$ cat src/rtl/barrett_arbiter.sv
// Two request ports share one 3-stage Barrett reducer. Grants are round-robin and
// gated by per-port credits. Modulus reloads wait until the pipeline has drained.
// Defining BARRETT_ARB_STATS_EN adds saturating per-port issue counters.

module barrett_reduce #(
   parameter int WIDTH = 24
) (
   input  logic               clk,
   input  logic [2*WIDTH-1:0] x,
   input  logic [WIDTH-1:0]   q,
   input  logic [WIDTH+1:0]   mu,
   output logic [WIDTH-1:0]   r
);
   logic [WIDTH+1:0] qhat_s1;
   logic [WIDTH+1:0] x_lo_s1;
   logic [WIDTH+1:0] rem_s2;
   logic [WIDTH+1:0] qq;
   logic [WIDTH+1:0] rem_a;
   logic [WIDTH+1:0] q_ext;
   logic [WIDTH-1:0] rem_fin;

   // The estimate undershoots by at most two, so the remainder is below 3q and
   // fits in WIDTH+2 bits. Only the low bits of x and qhat*q are needed.
   assign q_ext = {2'b00, q};
   assign qq    = qhat_s1 * q_ext;

   always_comb begin
      rem_a   = (rem_s2 >= q_ext) ? rem_s2 - q_ext : rem_s2;
      rem_fin = (rem_a >= q_ext) ? WIDTH'(rem_a - q_ext) : rem_a[WIDTH-1:0];
   end

   // NOTE: datapath registers are not reset; validity travels in the tag pipeline.
   always_ff @(posedge clk) begin
      qhat_s1 <= (WIDTH+2)'(({{(WIDTH+2){1'b0}}, x} * {{(2*WIDTH){1'b0}}, mu}) >> (2*WIDTH));
      x_lo_s1 <= x[WIDTH+1:0];
      rem_s2  <= x_lo_s1 - qq;
      r       <= rem_fin;
   end
endmodule

module barrett_arb_fifo #(
   parameter int WIDTH = 24,
   parameter int DEPTH = 4
) (
   input  logic             clk,
   input  logic             rst,
   input  logic             push,
   input  logic [WIDTH-1:0] push_data,
   input  logic             pop,
   output logic             valid,
   output logic [WIDTH-1:0] data
);
   localparam int AW = $clog2(DEPTH);

   logic [WIDTH-1:0] mem [DEPTH];
   logic [AW-1:0]    wr_ptr;
   logic [AW-1:0]    rd_ptr;
   logic [AW:0]      count;

   always_ff @(posedge clk) begin
      if (rst) begin
         wr_ptr <= '0;
         rd_ptr <= '0;
         count  <= '0;
      end else begin
         if (push) wr_ptr <= wr_ptr + AW'(1);
         if (pop)  rd_ptr <= rd_ptr + AW'(1);
         case ({push, pop})
            2'b10:   count <= count + (AW+1)'(1);
            2'b01:   count <= count - (AW+1)'(1);
            default: count <= count;
         endcase
      end
   end

   always_ff @(posedge clk) begin
      if (push) mem[wr_ptr] <= push_data;
   end

   assign valid = (count != '0);
   assign data  = valid ? mem[rd_ptr] : '0;
endmodule

module barrett_arbiter #(
   parameter int          WIDTH   = 24,
   parameter int          DEPTH   = 4,
   parameter int unsigned Q_INIT  = 8380417,
   parameter int unsigned MU_INIT = 33587228
) (
   input  logic               clk,
   input  logic               rst,
   input  logic               cfg_we,
   input  logic [WIDTH-1:0]   cfg_q,
   input  logic [WIDTH+1:0]   cfg_mu,
   output logic               cfg_busy,
   input  logic               a_req_valid,
   output logic               a_req_ready,
   input  logic [2*WIDTH-1:0] a_req_prod,
   output logic               a_rsp_valid,
   input  logic               a_rsp_ready,
   output logic [WIDTH-1:0]   a_rsp_data,
   input  logic               b_req_valid,
   output logic               b_req_ready,
   input  logic [2*WIDTH-1:0] b_req_prod,
   output logic               b_rsp_valid,
   input  logic               b_rsp_ready,
`ifdef BARRETT_ARB_STATS_EN
   output logic [15:0]        a_issue_cnt,
   output logic [15:0]        b_issue_cnt,
`endif
   output logic [WIDTH-1:0]   b_rsp_data
);
   localparam int CW = $clog2(DEPTH + 1);

   typedef enum logic [1:0] {RUN = 2'd0, DRAIN = 2'd1, LOAD = 2'd2} state_t;

   state_t           state;
   state_t           state_next;
   logic             run;
   logic             load;
   logic [WIDTH-1:0] q_act,  q_shadow;
   logic [WIDTH+1:0] mu_act, mu_shadow;
   logic [CW-1:0]    a_credit, b_credit;
   logic             last_b;
   logic             elig_a, elig_b, xfer_a, xfer_b, issue;
   logic             pop_a, pop_b;
   logic [2:0]       tag_vld, tag_port;
   logic [1:0]       in_flight;
   logic [WIDTH-1:0] red_out;
   logic             a_fifo_valid, b_fifo_valid;
   logic [WIDTH-1:0] a_fifo_data,  b_fifo_data;

   always_ff @(posedge clk) begin
      if (rst) state <= RUN;
      else     state <= state_next;
   end

   // NOTE: next state defaults to the current state so no path leaves it unassigned.
   always_comb begin
      state_next = state;
      case (state)
         RUN:     if (cfg_we)            state_next = DRAIN;
         DRAIN:   if (in_flight == 2'd0) state_next = LOAD;
         LOAD:                           state_next = RUN;
         default:                        state_next = RUN;
      endcase
   end

   always_comb begin
      run      = (state == RUN);
      load     = (state == LOAD);
      cfg_busy = !rst && (state != RUN);
   end

   always_ff @(posedge clk) begin
      if (rst) begin
         q_act     <= WIDTH'(Q_INIT);
         mu_act    <= (WIDTH+2)'(MU_INIT);
         q_shadow  <= WIDTH'(Q_INIT);
         mu_shadow <= (WIDTH+2)'(MU_INIT);
      end else begin
         if (run && cfg_we) begin
            q_shadow  <= cfg_q;
            mu_shadow <= cfg_mu;
         end
         if (load) begin
            q_act  <= q_shadow;
            mu_act <= mu_shadow;
         end
      end
   end

   // On a tie, grant the port that was not granted last.
   assign elig_a      = a_req_valid && (a_credit != '0) && run;
   assign elig_b      = b_req_valid && (b_credit != '0) && run;
   assign a_req_ready = !rst && elig_a && (!elig_b || last_b);
   assign b_req_ready = !rst && elig_b && (!elig_a || !last_b);
   assign xfer_a      = a_req_ready;
   assign xfer_b      = b_req_ready;
   assign issue       = xfer_a || xfer_b;

   always_ff @(posedge clk) begin
      if (rst)         last_b <= 1'b1;
      else if (xfer_a) last_b <= 1'b0;
      else if (xfer_b) last_b <= 1'b1;
   end

   always_ff @(posedge clk) begin
      if (rst) begin
         a_credit <= CW'(DEPTH);
         b_credit <= CW'(DEPTH);
      end else begin
         case ({xfer_a, pop_a})
            2'b10:   a_credit <= a_credit - CW'(1);
            2'b01:   a_credit <= a_credit + CW'(1);
            default: a_credit <= a_credit;
         endcase
         case ({xfer_b, pop_b})
            2'b10:   b_credit <= b_credit - CW'(1);
            2'b01:   b_credit <= b_credit + CW'(1);
            default: b_credit <= b_credit;
         endcase
      end
   end

   barrett_reduce #(.WIDTH(WIDTH)) u_reduce (
      .clk (clk),
      .x   (xfer_b ? b_req_prod : a_req_prod),
      .q   (q_act),
      .mu  (mu_act),
      .r   (red_out)
   );

   // The tag pipeline mirrors the reducer so each result knows its port.
   always_ff @(posedge clk) begin
      if (rst) begin
         tag_vld <= '0;
      end else begin
         tag_vld  <= {tag_vld[1:0], issue};
         tag_port <= {tag_port[1:0], xfer_b};
      end
   end

   assign in_flight = 2'(tag_vld[0]) + 2'(tag_vld[1]) + 2'(tag_vld[2]);

   barrett_arb_fifo #(.WIDTH(WIDTH), .DEPTH(DEPTH)) u_fifo_a (
      .clk       (clk),
      .rst       (rst),
      .push      (tag_vld[2] && !tag_port[2]),
      .push_data (red_out),
      .pop       (pop_a),
      .valid     (a_fifo_valid),
      .data      (a_fifo_data)
   );

   barrett_arb_fifo #(.WIDTH(WIDTH), .DEPTH(DEPTH)) u_fifo_b (
      .clk       (clk),
      .rst       (rst),
      .push      (tag_vld[2] && tag_port[2]),
      .push_data (red_out),
      .pop       (pop_b),
      .valid     (b_fifo_valid),
      .data      (b_fifo_data)
   );

   assign a_rsp_valid = !rst && a_fifo_valid;
   assign b_rsp_valid = !rst && b_fifo_valid;
   assign a_rsp_data  = rst ? '0 : a_fifo_data;
   assign b_rsp_data  = rst ? '0 : b_fifo_data;
   assign pop_a       = a_rsp_valid && a_rsp_ready;
   assign pop_b       = b_rsp_valid && b_rsp_ready;

`ifdef BARRETT_ARB_STATS_EN
   always_ff @(posedge clk) begin
      if (rst) begin
         a_issue_cnt <= '0;
         b_issue_cnt <= '0;
      end else begin
         if (xfer_a && (a_issue_cnt != 16'hFFFF)) a_issue_cnt <= a_issue_cnt + 16'd1;
         if (xfer_b && (b_issue_cnt != 16'hFFFF)) b_issue_cnt <= b_issue_cnt + 16'd1;
      end
   end
`else
   // Issue counters are not built in this configuration.
`endif
endmodule

$ cat config.mk
export PLATFORM = asap7
export DESIGN_NAME = barrett_arbiter
export DESIGN_NICKNAME = d
export VERILOG_FILES = /design/src/rtl/barrett_arbiter.sv
export SDC_FILE = /design/constraint.sdc
export NUM_CORES = 2
export LEC_CHECK = 0
export BUFFER_PORTS_ARGS = -buffer_cell BUFx2_ASAP7_75t_R
export CORE_UTILIZATION = 50
export CORNER = WC
export CTS_BUF_LIST = BUFx16f_ASAP7_75t_R
export DETAILED_ROUTE_END_ITERATION = 10
export PLACE_DENSITY = 0.68
export SYNTH_ARGS = -nofsm -noshare
export SYNTH_HDL_FRONTEND = slang
export SYNTH_HIERARCHICAL = 1
export SYNTH_MINIMUM_KEEP_SIZE = 0
export SYNTH_SLANG_ARGS = --single-unit
$ cat constraint.sdc
# times in ps, capacitances in fF
create_clock -name clk -period 6180 [get_ports clk]
set_input_delay 618 -clock clk [delete_from_list [all_inputs] [get_ports clk]]
set_output_delay 618 -clock clk [all_outputs]
set_load 1 [all_outputs]
==> reports/summary.txt <==
Routed Wire Length: 24000 um
Worst Path Buf+Inv: 5
remaining antenna violation count: 0
vias in the first global route: 67800
Syn Area/Cell: 0.109 um2
die width: 47.1 um
run status: finished, final reports clean
Final Hold Violating Endpoints: 0
Synth Instances: 9384
Post-synth ARST share: 0%
Post-Syn Nets: 10900
Top delay family on crit path: simple AND/OR/NAND/NOR gates
Chip Height: 47.1 um
relative slew slack: 11.2%
gr usage total: 13.1%
setup bufs post-CTS: 0
Seq/Total Area, Yosys: 12.2%
Clock Pin Slew Worst Setup and Hold Paths: 24 ps
core area: 0.00202 mm2
min Tclk post-route: 2674 ps
hold_buf cts: 0
CTS tree: built
max cap viols: 0
crit-path max cell delay: 149 ps
Root Driver: BUFx16f
# setup viols final: 0
#FFs+latches synth: 427
post-route cell area: 0.00102 mm2
Synth warnings: 35
count of cell types in the netlist: 55
Min-Delay Path Class: flop to flop
Slowest-stage cell, CP: AND4x2
IO Count: 206
# diodes: 0
first-pass GRT wire length: 37200 um
via count: 69200
largest net degree at the start of global routing: 69
Post-DP HPWL: 19000 um
layout cell share with drive strength beyond 1: 33.8%
Port Buffer Count: 205
GPL Wtd Cong: 0.622
Fin Setup TNS: 0 ps
crit end category: flop
Fill cells: 10600
vias per inst: 7.18
Initial Util: 50.4%
CP Class: primary input to flop
Sink Count: 427
die area: 0.00222 mm2
Clock Latency Late Sink: 120 ps
Nets: 10700
Post-DP Area: 0.00101 mm2
first-pass detailed-route iteration total: 5
Congestion Overflow GR: 0
Inserted Clock Buffers: 26
CP Data Arrival Time: 2763 ps
post-CTS sizing: 0
H-tree levels: 1
fin crit share: 43.3%
mapped cell area: 0.00102 mm2
Max Slew Vio Count: 0
CP Max Fanout: 41
Worst Setup Start Kind: primary input
Layout area overhead: 0.295%
Core Rows: 166
post-DR wirelength/cell: 2.49 um
initial DRC count: 1648
top_reg_cell synth: DFFHQNx1
# DRC: 0
Longest Clk Path Bufs: 3
fmax: 0.374 GHz
WP data required: 6268 ps
Clock Skews: 16.3 ps
Slew @ Worst Pin: 284 ps
RSZ-0062 raised after global routing: no
-- path summary, 6_finish.rpt --
kind              slack, ps                      endpoint  cells past startpoint                     start
hold / removal           82         tag_vld[2]$_SDFF_PP0_                      1     tag_vld[1]$_SDFF_PP0_
hold reg to reg          82         tag_vld[2]$_SDFF_PP0_                      1     tag_vld[1]$_SDFF_PP0_
setup reg to reg       3961  u_reduce/qhat_s1[25]$_DFF_P_                     32  b_credit[0]$_SDFFE_PP0P_
setup / recovery       3506  u_reduce/qhat_s1[25]$_DFF_P_                     33                       rst
-- flip-flops by register name, indices dropped and copies added, names as in the netlist, 26 cells and up, named ones only --
signal / count
u_fifo_a/mem: 96
u_fifo_b/mem: 96
mu_act: 26
mu_shadow: 26
u_reduce/qhat_s1: 26
u_reduce/rem_s2: 26
u_reduce/x_lo_s1: 26
-- logic make-up after synthesis --
kind of cell    synth area share [%]
fa+ha+maj                       29.3
xor+xnor                        7.30
flops                           12.2
buf+inv                         16.2
compound gates                  10.4
simple gates                    24.6
-- per-stage QoR --
step / cells / util [%] / hold WS (ps) / setup slack, ps
CTS: 9643 / 50.5 / 81.5 / 3539
global placement: 9595 / 49.9 / 79.5 / 3435
detailed placement: 9595 / 49.9 / 80.6 / 3411
floorplan: 9384 / - / 77.3 / 3868
finish: 9643 / 50.5 / 81.9 / 3506
global route: 9643 / 50.5 / 83.0 / 3437
-- metal layers --
metal / routed length [um] / GRT usage (%) / up-vias
M7: 0 / 0 / -
M3: 11900 / 27.4 / 5101
M5: 430 / 1.48 / 4
M4: 3790 / 5.17 / 341
M2: 7820 / 29.8 / 40000
M6: 2 / 0 / 0
M1: - / - / 23800
-- final cells by class --
| type | instances | area [um2] | share of cell area (%) |
|---|---|---|---|
| clock inverters | 20 | 3.69 | 0.361 |
| inverters | 2651 | 117 | 11.4 |
| multi-input cells | 5750 | 729 | 71.4 |
| well taps | 416 | 12.1 | 1.19 |
| flip-flops and latches | 427 | 125 | 12.2 |
| clock buffers | 28 | 8.98 | 0.879 |
| repair buffers | 351 | 26.4 | 2.59 |
-- cells in the final DEF, fill, tap and decap left out, types with 7 or more instances in the layout --
| master | instances |
|---|---|
| OA31x2 | 8 |
| AO21x1 | 326 |
| AND3x1 | 145 |
| NAND2x1 | 599 |
| AOI211x1 | 7 |
| AND3x4 | 8 |
| AO21x2 | 106 |
| INVx2 | 50 |
| BUFx3 | 10 |
| AO32x1 | 16 |
| OR4x1 | 33 |
| AND5x1 | 8 |
| OA21x2 | 131 |
| XNOR2x2 | 283 |
| AND4x1 | 46 |
| AO31x2 | 10 |
| FAx1 | 1381 |
| OAI22x1 | 11 |
| MAJx2 | 123 |
| XOR2x2 | 165 |
| OAI21x1 | 42 |
| OR2x2 | 129 |
| OA211x2 | 229 |
| BUFx16f | 28 |
| OR5x1 | 14 |
| XNOR2x1 | 12 |
| AO221x1 | 18 |
| BUFx5 | 9 |
| AOI22x1 | 8 |
| BUFx2 | 328 |
| AOI21x1 | 29 |
| AND2x2 | 1443 |
| DFFHQNx1 | 424 |
| AO211x2 | 11 |
| OA22x2 | 7 |
| NOR3x1 | 11 |
| NOR2x1 | 283 |
| INVx1 | 2605 |
| OR3x1 | 75 |
| NAND3x1 | 10 |
-- Yosys cell counts (131+ instances only) --
cell type,count,area (um2)
FAx1,1381,282
OA211x2,229,26.7
OA21x2,131,13.4
XNOR2x2,283,45.4
NOR2x1,283,24.8
INVx1,2642,116
BUFx2,469,34.2
AND2x2,1443,126
AND3x1,145,12.7
AO21x1,332,29.0
XOR2x2,165,26.5
NAND2x1,599,52.4
DFFHQNx1,427,125
Power is not shown: default switching activity piles up to over one toggle a cycle in this logic, so the estimate is an artifact.
